### config.mk
export PLATFORM = ihp-sg13g2
export DESIGN_NAME = dot_matrix_scheduler
export DESIGN_NICKNAME = d
export VERILOG_FILES = /design/src/rtl/dot_matrix_scheduler.sv
export SDC_FILE = /design/constraint.sdc
export NUM_CORES = 1
export LEC_CHECK = 0
export CELL_PAD_IN_SITES_DETAIL_PLACEMENT = 1
export CELL_PAD_IN_SITES_GLOBAL_PLACEMENT = 2
export CORE_UTILIZATION = 40
export DETAILED_ROUTE_END_ITERATION = 12
export DONT_BUFFER_PORTS = 1
export GPL_ROUTABILITY_DRIVEN = 1
export GPL_TIMING_DRIVEN = 0
export HOLD_SLACK_MARGIN = 0.15
export PLACE_DENSITY = 0.69
export SLEW_MARGIN = 25
export SYNTH_ARGS = -nofsm -noshare
export SYNTH_HDL_FRONTEND = slang
export SYNTH_SLANG_ARGS = --single-unit
### constraint.sdc
create_clock -name clk_10000Hz -period 2.85 [get_ports clk_10000Hz]
set_input_delay 0.1425 -clock clk_10000Hz [delete_from_list [all_inputs] [get_ports clk_10000Hz]]
set_output_delay 0.1425 -clock clk_10000Hz [all_outputs]
set_load 0.005 [all_outputs]
### src/rtl/dot_matrix_scheduler.sv
`default_nettype none
// ============================================================================
// Module   : dot_matrix_scheduler
// Purpose  : Double-buffered 16x8 frame controller with two-source arbitration,
//            tear-free swap at scan-frame boundary, row scan and column blink.
// Revision : 1.0
// ============================================================================
module dot_matrix_scheduler #(
    parameter int BLINK_HALF = 5000
) (
    input  logic       clk_10000Hz,
    input  logic       reset,
    input  logic       i_src0_req,
    input  logic       i_src0_valid,
    input  logic [2:0] i_src0_row,
    input  logic [7:0] i_src0_left,
    input  logic [7:0] i_src0_right,
    input  logic       i_src0_last,
    output logic       o_src0_gnt,
    output logic       o_src0_done,
    input  logic       i_src1_req,
    input  logic       i_src1_valid,
    input  logic [2:0] i_src1_row,
    input  logic [7:0] i_src1_left,
    input  logic [7:0] i_src1_right,
    input  logic       i_src1_last,
    output logic       o_src1_gnt,
    output logic       o_src1_done,
    input  logic       i_blink_en,
    output logic [7:0] o_dot_row,
    output logic [7:0] o_dot_col_left,
    output logic [7:0] o_dot_col_right
);

    localparam int                 c_CNT_W   = (BLINK_HALF > 1) ? $clog2(BLINK_HALF) : 1;
    localparam logic [c_CNT_W-1:0] c_CNT_MAX = c_CNT_W'(BLINK_HALF - 1);

    localparam logic [1:0] c_IDLE = 2'd0;
    localparam logic [1:0] c_GNT0 = 2'd1;
    localparam logic [1:0] c_GNT1 = 2'd2;

    logic [1:0]         r_state;
    logic [1:0]         w_state_nxt;
    logic               r_gnt0;
    logic               r_gnt1;
    logic               r_done0;
    logic               r_done1;
    logic               r_pending;
    logic [15:0]        r_front [8];
    logic [15:0]        r_back  [8];
    logic [2:0]         r_scan_row;
    logic [7:0]         r_dot_row;
    logic [7:0]         r_col_left;
    logic [7:0]         r_col_right;
    logic [c_CNT_W-1:0] r_blink_cnt;
    logic               r_phase;

    logic               w_wr_en;
    logic [2:0]         w_wr_row;
    logic [15:0]        w_wr_data;
    logic               w_done0;
    logic               w_done1;
    logic               w_swap;
    logic               w_blank;

    // Arbiter state register; grants are registered from the next state
    always_ff @(posedge clk_10000Hz or negedge reset) begin
        if (!reset) begin
            r_state <= c_IDLE;
            r_gnt0  <= 1'b0;
            r_gnt1  <= 1'b0;
            r_done0 <= 1'b0;
            r_done1 <= 1'b0;
        end else begin
            r_state <= w_state_nxt;
            r_gnt0  <= (w_state_nxt == c_GNT0);
            r_gnt1  <= (w_state_nxt == c_GNT1);
            r_done0 <= w_done0;
            r_done1 <= w_done1;
        end
    end

    always_comb begin
        w_state_nxt = r_state;
        case (r_state)
            c_IDLE: begin
                if (!r_pending) begin
                    if (i_src0_req)      w_state_nxt = c_GNT0;
                    else if (i_src1_req) w_state_nxt = c_GNT1;
                end
            end
            c_GNT0: if ((i_src0_valid & i_src0_last) | !i_src0_req) w_state_nxt = c_IDLE;
            c_GNT1: if ((i_src1_valid & i_src1_last) | !i_src1_req) w_state_nxt = c_IDLE;
            default: w_state_nxt = c_IDLE;
        endcase
    end

    always_comb begin
        w_wr_en   = 1'b0;
        w_wr_row  = 3'd0;
        w_wr_data = 16'h0000;
        w_done0   = 1'b0;
        w_done1   = 1'b0;
        case (r_state)
            c_GNT0: begin
                w_wr_en   = i_src0_valid;
                w_wr_row  = i_src0_row;
                w_wr_data = {i_src0_left, i_src0_right};
                w_done0   = i_src0_valid & i_src0_last;
            end
            c_GNT1: begin
                w_wr_en   = i_src1_valid;
                w_wr_row  = i_src1_row;
                w_wr_data = {i_src1_left, i_src1_right};
                w_done1   = i_src1_valid & i_src1_last;
            end
            default: ;
        endcase
    end

    // Swap only while the last row is being shown so a frame never tears
    assign w_swap  = (r_scan_row == 3'd7) & r_pending;
    assign w_blank = i_blink_en & ~r_phase;

    always_ff @(posedge clk_10000Hz or negedge reset) begin
        if (!reset) begin
            r_pending <= 1'b0;
            for (int i = 0; i < 8; i++) begin
                r_front[i] <= 16'h0000;
                r_back[i]  <= 16'h0000;
            end
        end else begin
            if (w_wr_en) r_back[w_wr_row] <= w_wr_data;
            if (w_swap) begin
                for (int i = 0; i < 8; i++) r_front[i] <= r_back[i];
                r_pending <= 1'b0;
            end else if (w_done0 | w_done1) begin
                r_pending <= 1'b1;
            end
        end
    end

    always_ff @(posedge clk_10000Hz or negedge reset) begin
        if (!reset) begin
            r_scan_row  <= 3'd0;
            r_dot_row   <= 8'hFF;
            r_col_left  <= 8'h00;
            r_col_right <= 8'h00;
        end else begin
            r_scan_row                 <= r_scan_row + 3'd1;
            r_dot_row                  <= ~(8'h80 >> r_scan_row);
            {r_col_left, r_col_right}  <= w_blank ? 16'h0000 : r_front[r_scan_row];
        end
    end

    always_ff @(posedge clk_10000Hz or negedge reset) begin
        if (!reset) begin
            r_blink_cnt <= '0;
            r_phase     <= 1'b1;
        end else if (!i_blink_en) begin
            r_blink_cnt <= '0;
            r_phase     <= 1'b1;
        end else if (r_blink_cnt == c_CNT_MAX) begin
            r_blink_cnt <= '0;
            r_phase     <= ~r_phase;
        end else begin
            r_blink_cnt <= r_blink_cnt + c_CNT_W'(1);
        end
    end

    assign o_src0_gnt      = r_gnt0;
    assign o_src1_gnt      = r_gnt1;
    assign o_src0_done     = r_done0;
    assign o_src1_done     = r_done1;
    assign o_dot_row       = r_dot_row;
    assign o_dot_col_left  = r_col_left;
    assign o_dot_col_right = r_col_right;

endmodule
`default_nettype wire

### ihp-sg13g2_excerpts/config.mk
# Excerpt of ihp-sg13g2/config.mk
# A value set with ?= is a default, which the design's own settings replace.
export DONT_USE_CELLS += \
sg13g2_lgcp_1 \
sg13g2_sighold \
sg13g2_slgcp_1 \
sg13g2_dfrbp_2
export CORE_MARGIN ?= 17.5
export PLACE_DENSITY ?= 0.65
export MIN_ROUTING_LAYER    ?= Metal2
export MAX_ROUTING_LAYER    ?= Metal5
### ihp-sg13g2_excerpts/tech.lef
# Excerpt of ihp-sg13g2/lef/sg13g2_tech.lef
LAYER Metal2
  TYPE ROUTING ;
  DIRECTION VERTICAL ;
  PITCH 0.48 ;
  WIDTH 0.20 ;
END Metal2
LAYER Metal3
  TYPE ROUTING ;
  DIRECTION HORIZONTAL ;
  PITCH 0.42 ;
  WIDTH 0.20 ;
END Metal3
LAYER Metal4
  TYPE ROUTING ;
  DIRECTION VERTICAL ;
  PITCH 0.48 ;
  WIDTH 0.20 ;
END Metal4
LAYER Metal5
  TYPE ROUTING ;
  DIRECTION HORIZONTAL ;
  PITCH 0.42 ;
  WIDTH 0.20 ;
END Metal5
# Excerpt of ihp-sg13g2/lef/sg13g2_stdcell.lef
SITE CoreSite
  CLASS CORE ;
  SIZE 0.48 BY 3.78 ;
END CoreSite
### ihp-sg13g2_excerpts/setRC.tcl
# Excerpt of ihp-sg13g2/setRC.tcl
# Resistance in kohm and capacitance in pF, per um of wire. Final timing uses extracted values instead.
set_layer_rc -layer Metal2 -resistance 2.53519E-03 -capacitance 1.69121E-04
set_layer_rc -layer Metal3 -resistance 1.54329E-03 -capacitance 1.82832E-04
set_layer_rc -layer Metal4 -resistance 6.31424E-04 -capacitance 1.66454E-04
set_layer_rc -layer Metal5 -resistance 6.84051E-04 -capacitance 8.57431E-05
set_wire_rc -signal -resistance 2.07259E-03 -capacitance 1.73072E-04
set_wire_rc -clock -resistance 2.48603E-03 -capacitance 1.44812E-04
### ihp-sg13g2_excerpts/cells.lib
/* Parts of the Liberty data used for synthesis and timing (excerpt, values as in the source). It
   holds, for a selection of cell families, the type with the most instances after synthesis of the
   first run. Some cells of the worst setup path after layout of the first run are included. Some of
   that path's arcs have their delay table, with only the index points near the path's slews and
   loads. Of an arc's conditions, only those that set its delay on the path are kept. Other cells,
   attributes and tables are omitted. */
/* ihp-sg13g2/lib/sg13g2_stdcell_typ_1p20V_25C.lib */
library (sg13g2_stdcell_typ_1p20V_25C) {
  delay_model : table_lookup;
  capacitive_load_unit (1,pf);
  leakage_power_unit : "1pW";
  time_unit : "1ns";
  voltage_unit : "1V";
  nom_temperature : 25;
  nom_voltage : 1.2;
  operating_conditions (sg13g2_stdcell_typ_1p20V_25C) {
    process : 1;
    temperature : 25;
    voltage : 1.2;
  }
  lu_table_template (TIMING_DELAY_7x7ds1) {
    variable_1 : input_net_transition;
    variable_2 : total_output_net_capacitance;
  }
  cell (sg13g2_buf_8) {
    area : 23.5872;
    pin (X) {
      direction : "output";
      function : "A";
      timing () {
        related_pin : "A";
        timing_sense : positive_unate;
        timing_type : combinational;
        cell_rise (TIMING_DELAY_7x7ds1) {
          index_1 ("0.0186, 0.0966");
          index_2 ("0.001, 0.1872, 0.312");
          values ( \
            "0.0558704, 0.128711, 0.172578", \
            "0.0936785, 0.167695, 0.211413" \
          );
        }
      }
    }
    pin (A) {
      direction : "input";
      capacitance : 0.00856578;
      rise_capacitance : 0.00870885;
      fall_capacitance : 0.00842272;
    }
  }
  cell (sg13g2_dfrbpq_1) {
    area : 48.9888;
    cell_leakage_power : 510.516;
    pin (Q) {
      direction : "output";
      function : "IQ";
    }
    pin (CLK) {
      direction : "input";
      capacitance : 0.00276968;
      rise_capacitance : 0.00296935;
      fall_capacitance : 0.00253673;
    }
    pin (D) {
      direction : "input";
      capacitance : 0.00141962;
      rise_capacitance : 0.00140953;
      fall_capacitance : 0.00142972;
    }
    pin (RESET_B) {
      direction : "input";
      capacitance : 0.00508666;
      rise_capacitance : 0.00509659;
      fall_capacitance : 0.00507838;
    }
    ff (IQ,IQN) {
      clear : "RESET_B'";
      clocked_on : "CLK";
      next_state : "D";
    }
  }
  cell (sg13g2_mux2_1) {
    area : 18.144;
    cell_leakage_power : 246.339;
    pin (X) {
      direction : "output";
      function : "(!S*A0)+(S*A1)";
      timing () {
        related_pin : "S";
        timing_sense : negative_unate;
        timing_type : combinational;
        when : "(A0 * !A1)";
        cell_rise (TIMING_DELAY_7x7ds1) {
          index_1 ("0.0966, 0.174, 0.3294");
          index_2 ("0.001, 0.0234, 0.039");
          values ( \
            "0.148863, 0.218209, 0.261906", \
            "0.169573, 0.238893, 0.282511", \
            "0.198968, 0.268352, 0.312032" \
          );
        }
      }
    }
    pin (A0) {
      direction : "input";
      capacitance : 0.00278055;
      rise_capacitance : 0.00282301;
      fall_capacitance : 0.00273808;
    }
    pin (A1) {
      direction : "input";
      capacitance : 0.00288461;
      rise_capacitance : 0.0029269;
      fall_capacitance : 0.00284232;
    }
    pin (S) {
      direction : "input";
      capacitance : 0.00505031;
      rise_capacitance : 0.00509659;
      fall_capacitance : 0.00500403;
    }
  }
  cell (sg13g2_nand2_2) {
    area : 10.8864;
    pin (Y) {
      direction : "output";
      function : "!(A*B)";
      timing () {
        related_pin : "B";
        timing_sense : negative_unate;
        timing_type : combinational;
        cell_fall (TIMING_DELAY_7x7ds1) {
          index_1 ("0.0966, 0.174");
          index_2 ("0.001, 0.0468");
          values ( \
            "0.0573555, 0.170153", \
            "0.0707263, 0.201703" \
          );
        }
      }
    }
    pin (A) {
      direction : "input";
      capacitance : 0.00559162;
      rise_capacitance : 0.00568422;
      fall_capacitance : 0.00549903;
    }
    pin (B) {
      direction : "input";
      capacitance : 0.00571313;
      rise_capacitance : 0.00595231;
      fall_capacitance : 0.00547395;
    }
  }
  cell (sg13g2_nor2_1) {
    area : 7.2576;
    cell_leakage_power : 82.9235;
    pin (Y) {
      direction : "output";
      function : "!(A+B)";
    }
    pin (A) {
      direction : "input";
      capacitance : 0.00304068;
      rise_capacitance : 0.00301218;
      fall_capacitance : 0.00306918;
    }
    pin (B) {
      direction : "input";
      capacitance : 0.00291906;
      rise_capacitance : 0.00299277;
      fall_capacitance : 0.00284534;
    }
  }
  cell (sg13g2_nor2_2) {
    area : 10.8864;
    pin (Y) {
      direction : "output";
      function : "!(A+B)";
      timing () {
        related_pin : "A";
        timing_sense : negative_unate;
        timing_type : combinational;
        cell_rise (TIMING_DELAY_7x7ds1) {
          index_1 ("0.0186, 0.0966, 0.174");
          index_2 ("0.0234, 0.039, 0.0648");
          values ( \
            "0.106203, 0.15156, 0.226241", \
            "0.136898, 0.183051, 0.258155", \
            "0.16073, 0.209575, 0.286174" \
          );
        }
      }
    }
    pin (A) {
      direction : "input";
      capacitance : 0.00580332;
      rise_capacitance : 0.0057576;
      fall_capacitance : 0.00584904;
    }
    pin (B) {
      direction : "input";
      capacitance : 0.00560432;
      rise_capacitance : 0.00575112;
      fall_capacitance : 0.00545751;
    }
  }
}
# The excerpt's cells in the synthesized netlist of the first run
# synth_cells_by_type
lib_cell,count,total_area_um2
dfrbpq_1,302,14794.6
mux2_1,270,4898.9
nor2_1,46,333.8
buf_8,22,518.9
nand2_2,1,10.9
nor2_2,1,10.9
other types (27),256,3508.8
all cells,898,24076.9

# Worst setup path after layout of the first run, arc by arc
# With extracted wires. A load is pins plus wire; the timer also models wire resistance, so a delay can differ from the table's value at that load.
# layout_path_start
kind,reg-to-reg
launch_clk_at_ns,0.3087
# layout_arcs
lib_cell,pins,edges,input_wire_delay_ns,input_slew_ns,fanout,load_cap_pF,cell_delay_ns,out_arrival_ns
dfrbpq_1,CLK->Q,rise->rise,0.0000,0.0268,1,0.0096,0.1852,0.4938
buf_8,A->X,rise->rise,0.0001,0.0483,3,0.0278,0.0807,0.5746
buf_1,A->X,rise->rise,0.0005,0.0279,8,0.0741,0.2602,0.8353
inv_2,A->Y,rise->fall,0.0006,0.3048,5,0.0346,0.1557,0.9916
nor2_2,A->Y,fall->rise,0.0002,0.1258,3,0.0326,0.1728,1.1646
nand2_2,B->Y,rise->fall,0.0016,0.1572,2,0.0172,0.1127,1.2789
buf_4,A->X,fall->fall,0.0004,0.0765,3,0.0273,0.1085,1.3878
buf_1,A->X,fall->fall,0.0000,0.0359,8,0.0853,0.2525,1.6403
buf_8,A->X,fall->fall,0.0014,0.2662,3,0.0312,0.1576,1.7993
buf_1,A->X,fall->fall,0.0007,0.0370,8,0.0988,0.2806,2.0806
mux2_1,S->X,fall->rise,0.0014,0.3082,1,0.0035,0.2028,2.2848
# layout_capture
t_arrival_ns,2.2848
required_time_ns,3.0355
setup_slack_ns,0.7507

==> results.ini, run 1 <==
[layout]
diodes_inserted=0
layout_commonest_cell=dfrbpq_1
final_layout_size_suffix_gt1_frac=0.1330
most_frequent_cells_in_the_layout=302 x dfrbpq_1, 270 x mux2_1, 59 x buf_1
layout.cell_area.non_filler_um2=26570
final_nets=1046
layout-area-overhead-vs-synth_pct=10.35

[route]
routed-wl-metal4_um=231
routed_wirelength_um=43540
firstDrtPassIters=4
detail-route-antenna-nets=0
wl_metal2_um=22170
drt_iter0_drc=316
remaining_drcs=0
vias_per_cell=7.022
via_count=7022
metal3_length_um=21140
routedWlPerCell_um=43.54

[timing]
tns_ns=0
rsz_0062_raised_after_global_routing=false
report.final.slew_viol_count=0
drv_fanout=0
maxClockFrequency_mhz=476.4
timing.slew.headroom=0.7365
clock_skew_ns=0.008079
setup_viol=0
timing.final.hold_violations=0
final_period_minus_worst_setup_slack_ns=2.099
tightest_slew_ns=0.6607
fin_crit_sh=0.7366

[die]
design.core.area_um2=59220
dieHeight_um=280.3
die_w_um=280.3
placement_rows=64
initial_utilization=0.4066
tapcell.inserted=0
die_area_um2=78590
ios=75

[placement]
gp_routability_congestion=0.5150
dpl_cell_area_um2=24390
quantity_of_i_o_buffers_inserted_on_ports=0
detailedPlacementHpwl_um=30600

[worst_setup_path]
regToRegStartpoint=r_scan_row[0]$_DFF_PN0_
rrSetupSlack_ns=0.75
setup.worst_path.end_class=register
reg2regPathDepth=10
worst_setup_path_startpoint=r_scan_row[0]$_DFF_PN0_
timing_worst_setup_path_type=reg -> reg
worstSetupStartpointType=register
worst-endpoint-arrival_ns=2.28
crit-reg2reg-capture=r_front[126]$_DFFE_PN0P_
cp_data_required_time_ns=3.04
crit_path_max_fanout=8

[clock_network]
cts_sinks=302
worst_setup_hold_path_clk_slew_ns=0.03
root_buf_cell=buf_8
largest_buffer_count_on_any_clock_path=3
worst_skew_pair.late_latency_ns=0.31
deepest_level_of_the_cts_h_tree=3
cts_tree=built
number_of_buffers_created_by_cts=47
cts_setup_buffers=0
cts.repair.resized=0

[synthesis]
syn-mean-instance-area_um2=26.81
synthesis.nets=945
synthesis.instances=898
post_synth_num_cell_types=33
yosys_most_used_dff=dfrbpq_1
postSynthRegisterBits=302
synth_sequential_area_ratio=0.6145
synth_warnings=1
synth.cell_area_um2=24080

[power]
powerDensity_nw_per_um2=455.5
vdd_drop_max_mv=5.228
total_leakage_power_nw=2188
finalPower_w=0.01210

[global_route]
global_route_wire_length_before_repair_um=64810
global_route.overflow_total=0
grtUsageTotal=0.07388
initial_antenna_violation_count=0
grt_pass1_vias=8219
largest_net_degree_at_the_start_of_global_routing=303

[min_path]
hp-class=in -> async

[run]
max_cap_viol_count=0

[outcome]
outcome=complete, no violations

## stage by stage
stage	hold slack [ns]	setup WS (ns)	utilization	instances
global route	0.1977	0.5418	0.4487	1000
floorplan	0.2290	1.725	-	898
global placement	0.2329	1.512	0.4066	898
detailed placement	0.2349	0.6705	0.4118	941
CTS	0.1986	0.6466	0.4487	1000
finish	0.004023	0.7507	0.4487	1000
## cells by family after synthesis
kind of cell,Yosys count,synth area share
buffers and inverters,87,0.05908
AND/OR/NAND/NOR,163,0.06089
multiplexers,304,0.2437
XOR/XNOR,14,0.008440
flip-flops,302,0.6145
AO/OA/AOI/OAI,28,0.01340
## critical path: stages (launching register included)
cell	delay (ns)
dfrbpq_1	0.19
buf_8	0.08
buf_1	0.26
inv_2	0.16
nor2_2	0.17
nand2_2	0.11
buf_4	0.11
buf_1	0.25
buf_8	0.16
buf_1	0.28
mux2_1	0.20
## cells in the mapped netlist (7+ instances only)
library cell  number  area, um2
dfrbpq_1         302      14790
mux2_1           270       4899
nor2_1            46      333.8
nor2b_1           40      362.9
and2_1            23      208.7
buf_8             22      518.9
nor4_1            19      206.8
buf_2             18      163.3
mux2_2            18      359.3
a21o_1            16      203.2
buf_1             16      116.1
mux4_1            16      609.6
inv_1             14      76.20
buf_16            10      453.6
xnor2_1            9      130.6
nand2_1            7      50.80
## layer usage
| layer | track usage | up-vias | part of all wire |
|---|---|---|---|
| Metal1 | - | 3606 | - |
| Metal2 | 0.1686 | 3390 | 0.51 |
| Metal3 | 0.1295 | 26 | 0.49 |
| Metal4 | 0.0006580 | 0 | 0.0053 |
| Metal5 | 0 | - | 0 |
## final cells by class
type / instances / area (um2)
flip-flops and latches: 302 / 14790
plain buffers: 72 / 1339
clock inverters: 1 / 7.258
repair buffers: 52 / 459.0
clock buffers: 49 / 2027
inverters: 15 / 83.46
fillers: 3458 / 32650
multi-input cells: 509 / 7860
## flip-flops by register name (all words and copies together), names as in the netlist, 3 cells and up
signal / cells
o_dot_col_left: 8
o_dot_col_right: 8
o_dot_row: 8
r_back: 128
r_blink_cnt: 13
r_front: 128
r_scan_row: 3
## worst max-delay path by stage
stage,to,depth (start not counted)
4_1_cts,r_front[3]$_DFFE_PN0P_,10
6_report,r_front[126]$_DFFE_PN0P_,10
5_1_grt,r_front[2]$_DFFE_PN0P_,10
2_1_floorplan,r_back[37]$_DFFE_PN0P_,8
3_5_place_dp,r_front[2]$_DFFE_PN0P_,10
3_3_place_gp,r_back[58]$_DFFE_PN0P_,7
## power breakdown
part	switching (W)	internal [W]
Combinational	0.000411	0.000756
Sequential	0.000327	0.00710
Clock	0.00124	0.00227
## repair_timing
action | CTS | global route
endpoints found under the setup margin | 0 | 0
hold buffers | 9 | 0
hold endpoints to repair | 19 | 0
Note: power is estimated with default switching activity, not from simulation.
==> run 2: changes to the inputs <==
==> constraint.sdc (replaced) <==
create_clock -name clk_10000Hz -period 2.2 [get_ports clk_10000Hz]
set_input_delay 0.11 -clock clk_10000Hz [delete_from_list [all_inputs] [get_ports clk_10000Hz]]
set_output_delay 0.11 -clock clk_10000Hz [all_outputs]
set_load 0.005 [all_outputs]
==> run 2 against run 1 <==
Via count up 0.28%. Non-clock buffer count stayed put. Sequential share of layout area about the same. Global-route usage unchanged. The run now ends with negative hold slack unresolved. Largest cell class unchanged.
==> results.ini, run 2 (synthesized netlist as in run 1, its figures left out) <==
[die]
placement_rows=64  ; unchanged
design.core.area_um2=59220  ; unchanged
die_w_um=280.3  ; unchanged
ios=75  ; unchanged
dieHeight_um=280.3  ; unchanged
tapcell.inserted=0  ; unchanged
initial_utilization=0.4066  ; unchanged
die_area_um2=78590  ; unchanged

[timing]
drv_fanout=0  ; unchanged
final_period_minus_worst_setup_slack_ns=2.009  ; -0.08989 ns
hold-worst-slack_ns=-0.03215  ; -0.03617 ns
tns_ns=0  ; unchanged
setup_viol=0  ; unchanged
tightest_slew_ns=0.8875  ; +0.2268 ns
fin_crit_sh=0.9134  ; +0.1768
timing.slew.headroom=0.6460  ; -0.09045
maxClockFrequency_mhz=497.7  ; +4.5%
clock_skew_ns=0.007938  ; -0.0001412 ns
timing.final.hold_violations=15  ; +15
rsz_0062_raised_after_global_routing=false
report.final.slew_viol_count=0  ; unchanged

[global_route]
grtUsageTotal=0.07388  ; unchanged
global_route.overflow_total=0  ; unchanged
global_route_wire_length_before_repair_um=64810  ; unchanged
initial_antenna_violation_count=0  ; unchanged
grt_pass1_vias=8219  ; unchanged
largest_net_degree_at_the_start_of_global_routing=303  ; unchanged

[route]
detail-route-antenna-nets=0  ; unchanged
drt_iter0_drc=344  ; +8.9%
remaining_drcs=0  ; unchanged
firstDrtPassIters=4  ; unchanged
routedWlPerCell_um=43.51  ; about the same
vias_per_cell=7.042  ; +0.28%
routed_wirelength_um=43510  ; about the same
via_count=7042  ; +0.28%

[worst_setup_path]
worstSetupStartpointType=register
timing_worst_setup_path_type=reg -> reg
crit_slowest_cell=buf_1
cp_data_required_time_ns=2.39  ; -0.65 ns
critPathMaxStageDelay_ns=0.26  ; -0.02 ns
worstPathCellList=buf_16, buf_1, nor2b_2, buf_8, buf_1, a22oi_1, nor2b_2, buf_8, buf_16, buf_1, mux2_1
setup.worst_path.end_class=register
worst-endpoint-arrival_ns=2.20  ; -0.08 ns
crit_path_max_fanout=8  ; unchanged
worst_path_dominant_cell_family=buffers and inverters
number_of_buffers_and_inverters_on_the_critical_path=7  ; unchanged
crit_path_frequent_cell=buf_1

[clock_network]
worst_skew_pair.late_latency_ns=0.31  ; about the same
number_of_buffers_created_by_cts=47  ; unchanged
worst_setup_hold_path_clk_slew_ns=0.03  ; about the same
cts_tree=built
cts_sinks=302  ; unchanged
root_buf_cell=buf_8
deepest_level_of_the_cts_h_tree=3  ; unchanged
cts_setup_buffers=0  ; unchanged
largest_buffer_count_on_any_clock_path=3  ; unchanged

[layout]
final_layout_size_suffix_gt1_frac=0.1360  ; +0.003000
layout_commonest_cell=dfrbpq_1
diodes_inserted=0  ; unchanged
most_frequent_cells_in_the_layout=302 x dfrbpq_1, 270 x mux2_1, 56 x buf_1
final_nets=1046  ; unchanged
largest_regs=r_back x128, r_front x128, r_blink_cnt x13
layout-area-overhead-vs-synth_pct=10.38  ; about the same

[power]
vdd_drop_max_mv=6.792  ; +30%
powerDensity_nw_per_um2=590.1  ; +30%
total_leakage_power_nw=2189  ; about the same
finalPower_w=0.01568  ; +30%

[run]
max_cap_viol_count=0  ; unchanged

[placement]
gp_routability_congestion=0.5150  ; unchanged
detailedPlacementHpwl_um=30600  ; unchanged
quantity_of_i_o_buffers_inserted_on_ports=0  ; unchanged

[min_path]
hp-class=in -> async

[outcome]
failed_checks=negative hold slack
outcome=finished with violations

-- run 2: worst reg2reg max path: stages (launching register included) --
cell and delay, ns:
dfrbpq_1 0.22, buf_16 0.10, buf_1 0.15, nor2b_2 0.13, buf_8 0.08, buf_1 0.19, a22oi_1 0.15, nor2b_2 0.16
buf_8 0.13, buf_16 0.08, buf_1 0.26, mux2_1 0.23
-- run 2: area by class of cell --
cell class              instances  area [um2]
fillers                      3457       32650
flip-flops and latches        302       14790
multi-input cells             509        7860
clock buffers                  49        2027
plain buffers                  72        1339
repair buffers                 52       464.5
inverters                      15       83.46
clock inverters                 1       7.258
-- run 2: per-stage QoR --
step / std cells / utilization / cell area, um2 / worst slack (ns)
2_1_floorplan: 898 / - / 24080 / 1.075
3_3_place_gp: 898 / 0.4066 / 24080 / 0.8624
3_5_place_dp: 941 / 0.4118 / 24390 / 0.02051
4_1_cts: 1000 / 0.4487 / 26570 / 0.01827
5_1_grt: 1000 / 0.4487 / 26580 / 0.04202
6_report: 1000 / 0.4487 / 26580 / 0.1906
-- run 2: metal layers --
| layer | wire length (um) | vias to the layer above | global-route usage |
|---|---|---|---|
| Metal1 | - | 3607 | - |
| Metal2 | 22000 | 3401 | 0.1686 |
| Metal3 | 21140 | 34 | 0.1295 |
| Metal4 | 367 | 0 | 0.0006580 |
| Metal5 | 0 | - | 0 |
-- run 2: worst paths after layout --
check,cells after the start,start,endpoint,slack [ns]
setup / recovery,11,o_src1_gnt$_DFF_PN0_,r_back[125]$_DFFE_PN0P_,0.19
hold / removal,0,reset,r_back[81]$_DFFE_PN0P_,-0.03
setup reg to reg,11,o_src1_gnt$_DFF_PN0_,r_back[125]$_DFFE_PN0P_,0.19
hold reg to reg,1,r_blink_cnt[0]$_DFF_PN0_,r_blink_cnt[0]$_DFF_PN0_,0.31
max in group asynchronous,0,reset,r_back[96]$_DFFE_PN0P_,1.61
min in group clk_10000Hz,3,i_src0_left[1],r_back[105]$_DFFE_PN0P_,0.19
-- run 2: timing repair --
action                                 in CTS  in global routing
gates resized for setup                     1                  2
endpoints found under the hold margin      19                  0
setup endpoints to repair                   3                 62
hold buffers                                9                  0
-- run 2: report_power, final --
group          switching (W)  internal (W)  total [W]
registers           0.000424       0.00921    0.00963
logic               0.000533      0.000980    0.00151
clock network        0.00160       0.00294    0.00454
total                0.00256        0.0131     0.0157
==> run 3: changes to the inputs <==
--- a/config.mk
+++ b/config.mk
@@ -13,8 +13,8 @@
 export GPL_ROUTABILITY_DRIVEN = 1
 export GPL_TIMING_DRIVEN = 0
 export HOLD_SLACK_MARGIN = 0.15
-export PLACE_DENSITY = 0.69
-export SLEW_MARGIN = 25
+export PLACE_DENSITY = 0.72
+export SETUP_SLACK_MARGIN = 0.15
 export SYNTH_ARGS = -nofsm -noshare
 export SYNTH_HDL_FRONTEND = slang
 export SYNTH_SLANG_ARGS = --single-unit
==> constraint.sdc (replaced) <==
create_clock -name clk_10000Hz -period 1.8 [get_ports clk_10000Hz]
set_input_delay 0.09 -clock clk_10000Hz [delete_from_list [all_inputs] [get_ports clk_10000Hz]]
set_output_delay 0.09 -clock clk_10000Hz [all_outputs]
set_load 0.005 [all_outputs]
==> run 3 against run 2 <==
Via count grew 0.61%. Routed wire length increased by 0.20%. The run still ends with negative hold slack unresolved. Worst hold slack worse by 0.0096 ns. Critical endpoint is now r_front[12]$_DFFE_PN0P_. Power increased by 23%. Utilization increased by 0.62 points. Sequential cell count is the same.
==> results.ini, run 3 (synthesized netlist as in run 1, its figures left out) <==
[power]
vdd_drop_max_mv=8.303  ; +22%
powerDensity_nw_per_um2=713.7  ; +21%
finalPower_w=0.01923  ; +23%
total_leakage_power_nw=2175  ; -0.63%

[die]
initial_utilization=0.4066  ; unchanged
placement_rows=64  ; unchanged
tapcell.inserted=0  ; unchanged
die_w_um=280.3  ; unchanged
die_area_um2=78590  ; unchanged
dieHeight_um=280.3  ; unchanged
design.core.area_um2=59220  ; unchanged
ios=75  ; unchanged

[global_route]
global_route_wire_length_before_repair_um=64470  ; -0.52%
grtUsageTotal=0.07363  ; -0.0002439
grt_pass1_vias=8195  ; -0.29%
largest_net_degree_at_the_start_of_global_routing=301  ; -0.66%
initial_antenna_violation_count=0  ; unchanged
global_route.overflow_total=0  ; unchanged

[layout]
post_layout_nonfiller_instances=1012  ; +1.2%
multi_input_comb_area_um2=7889  ; +0.37%
largest_regs=r_back x128, r_front x128, r_blink_cnt x13
most_frequent_cells_in_the_layout=300 x dfrbpq_1, 270 x mux2_1, 50 x buf_16
register_area_um2=14800  ; about the same
layout_commonest_cell=dfrbpq_1
nFillCells=3411  ; -1.3%
layout.cell_area.non_filler_um2=26940  ; +1.4%
final_layout_size_suffix_gt1_frac=0.1709  ; +0.03495
layout-area-overhead-vs-synth_pct=11.91
diodes_inserted=0  ; unchanged
final_nets=1058  ; +1.1%

[clock_network]
cts_tree=built
deepest_level_of_the_cts_h_tree=3  ; unchanged
cts_sinks=302  ; unchanged
worst_setup_hold_path_clk_slew_ns=0.03  ; about the same
number_of_buffers_created_by_cts=47  ; unchanged
root_buf_cell=buf_8
largest_buffer_count_on_any_clock_path=3  ; unchanged
worst_skew_pair.late_latency_ns=0.31  ; about the same

[run]
max_cap_viol_count=0  ; unchanged

[worst_setup_path]
setup.worst_path.end_class=register
cp_data_required_time_ns=1.98  ; -0.41 ns
worst-endpoint-arrival_ns=1.75  ; -0.45 ns
crit_path_frequent_cell=buf_4
crit_slowest_cell=dfrbpq_1
critPathMaxStageDelay_ns=0.18  ; -0.08 ns
worstPathCellList=buf_8, buf_4, inv_2, nor2_2, nand2_2, buf_4, buf_4, buf_8, buf_2, mux2_1
worstSetupStartpointType=register
timing_worst_setup_path_type=reg -> reg
crit_path_max_fanout=8  ; unchanged

[route]
vias_per_cell=7.001  ; -0.58%
remaining_drcs=0  ; unchanged
firstDrtPassIters=4  ; unchanged
detail-route-antenna-nets=0  ; unchanged
routedWlPerCell_um=43.08  ; -0.99%
drt_iter0_drc=284  ; -17%
via_count=7085  ; +0.61%
routed_wirelength_um=43590  ; +0.20%

[timing]
report.final.slew_viol_count=0  ; unchanged
fin_crit_sh=0.8701  ; -0.04329
maxClockFrequency_mhz=638.5  ; +28%
drv_fanout=0  ; unchanged
clock_skew_ns=0.01215  ; +0.004213 ns
final_period_minus_worst_setup_slack_ns=1.566  ; -0.4433 ns
tightest_slew_ns=1.011  ; +0.1238 ns
hold-worst-slack_ns=-0.04173  ; -0.009580 ns
timing.final.hold_violations=7  ; -8
rsz_0062_raised_after_global_routing=true
setup_viol=0  ; unchanged
timing.slew.headroom=0.5967  ; -0.04938

[placement]
placedCellCount=941  ; unchanged
dpl_cell_area_um2=24390  ; unchanged
detailedPlacementHpwl_um=30290  ; -1.0%
gp_routability_congestion=0.5220  ; +1.4%
quantity_of_i_o_buffers_inserted_on_ports=0  ; unchanged

[outcome]
outcome=finished with violations
failed_checks=negative hold slack

[min_path]
hp-class=in -> async

-- run 3: changes by cell type in the layout (fill, tap and decap cells not counted), moves of 6 or more --
cell and delta:
buf_1 -25, buf_4 +20, dlygate4sd3_1 +6, buf_2 +9
-- run 3: stage by stage --
step           setup TNS, ns    util  worst slack [ns]
6_report                   0  0.4550            0.2339
5_1_grt                    0  0.4550            0.1456
4_1_cts                    0  0.4516            0.1570
3_5_place_dp          -37.49  0.4118           -0.4103
3_3_place_gp               0  0.4066            0.4471
2_1_floorplan              0       -            0.6754
-- run 3: power by group --
group | total [W] | internal, W | switching, W
clock network | 0.00554 | 0.00359 | 0.00195
registers | 0.0118 | 0.0113 | 0.000518
logic | 0.00191 | 0.00125 | 0.000660
total | 0.0192 | 0.0161 | 0.00313
-- run 3: repair_timing --
item | CTS | global route
setup buffers | 3 | 3
cloned | 0 | 0
setup endpoints to repair | 269 | 112
resized for setup | 43 | 20
hold endpoints to repair | 23 | 32
pin swaps | 3 | 4
hold buffers | 11 | 4
-- run 3: worst paths after layout --
check	slack, ns	endpoint	cells after the start	from
max reg2reg	0.23	r_front[12]$_DFFE_PN0P_	10	r_scan_row[0]$_DFF_PN0_
min reg2reg	0.30	r_blink_cnt[0]$_DFF_PN0_	1	r_blink_cnt[0]$_DFF_PN0_
min	-0.04	r_back[2]$_DFFE_PN0P_	0	reset
max	0.23	r_front[12]$_DFFE_PN0P_	10	r_scan_row[0]$_DFF_PN0_
min in group clk_10000Hz	0.17	r_back[94]$_DFFE_PN0P_	3	i_src0_left[6]
max in group asynchronous	1.15	r_back[95]$_DFFE_PN0P_	0	reset
-- run 3: routing by layer --
layer / vias to the layer above / global-route usage / wire length [um]
Metal3: 40 / 0.1298 / 21110
Metal5: - / 0 / 0
Metal1: 3625 / - / -
Metal4: 0 / 0 / 302
Metal2: 3420 / 0.1678 / 22180
-- run 3: area by class of cell --
class	count	area share
flip-flops and latches	302	0.5492
multi-input cells	509	0.2928
clock buffers	49	0.07522
plain buffers	72	0.05104
repair buffers	64	0.02835
inverters	15	0.003098
clock inverters	1	0.0002694
-- run 3: critical path: cells and delay by family, from the launching register on --
| kind | cells | cell delay, ns |
|---|---|---|
| flip-flops | 1 | 0.18 |
| AND/OR/NAND/NOR | 2 | 0.29 |
| multiplexers | 1 | 0.16 |
| buffers and inverters | 7 | 0.81 |
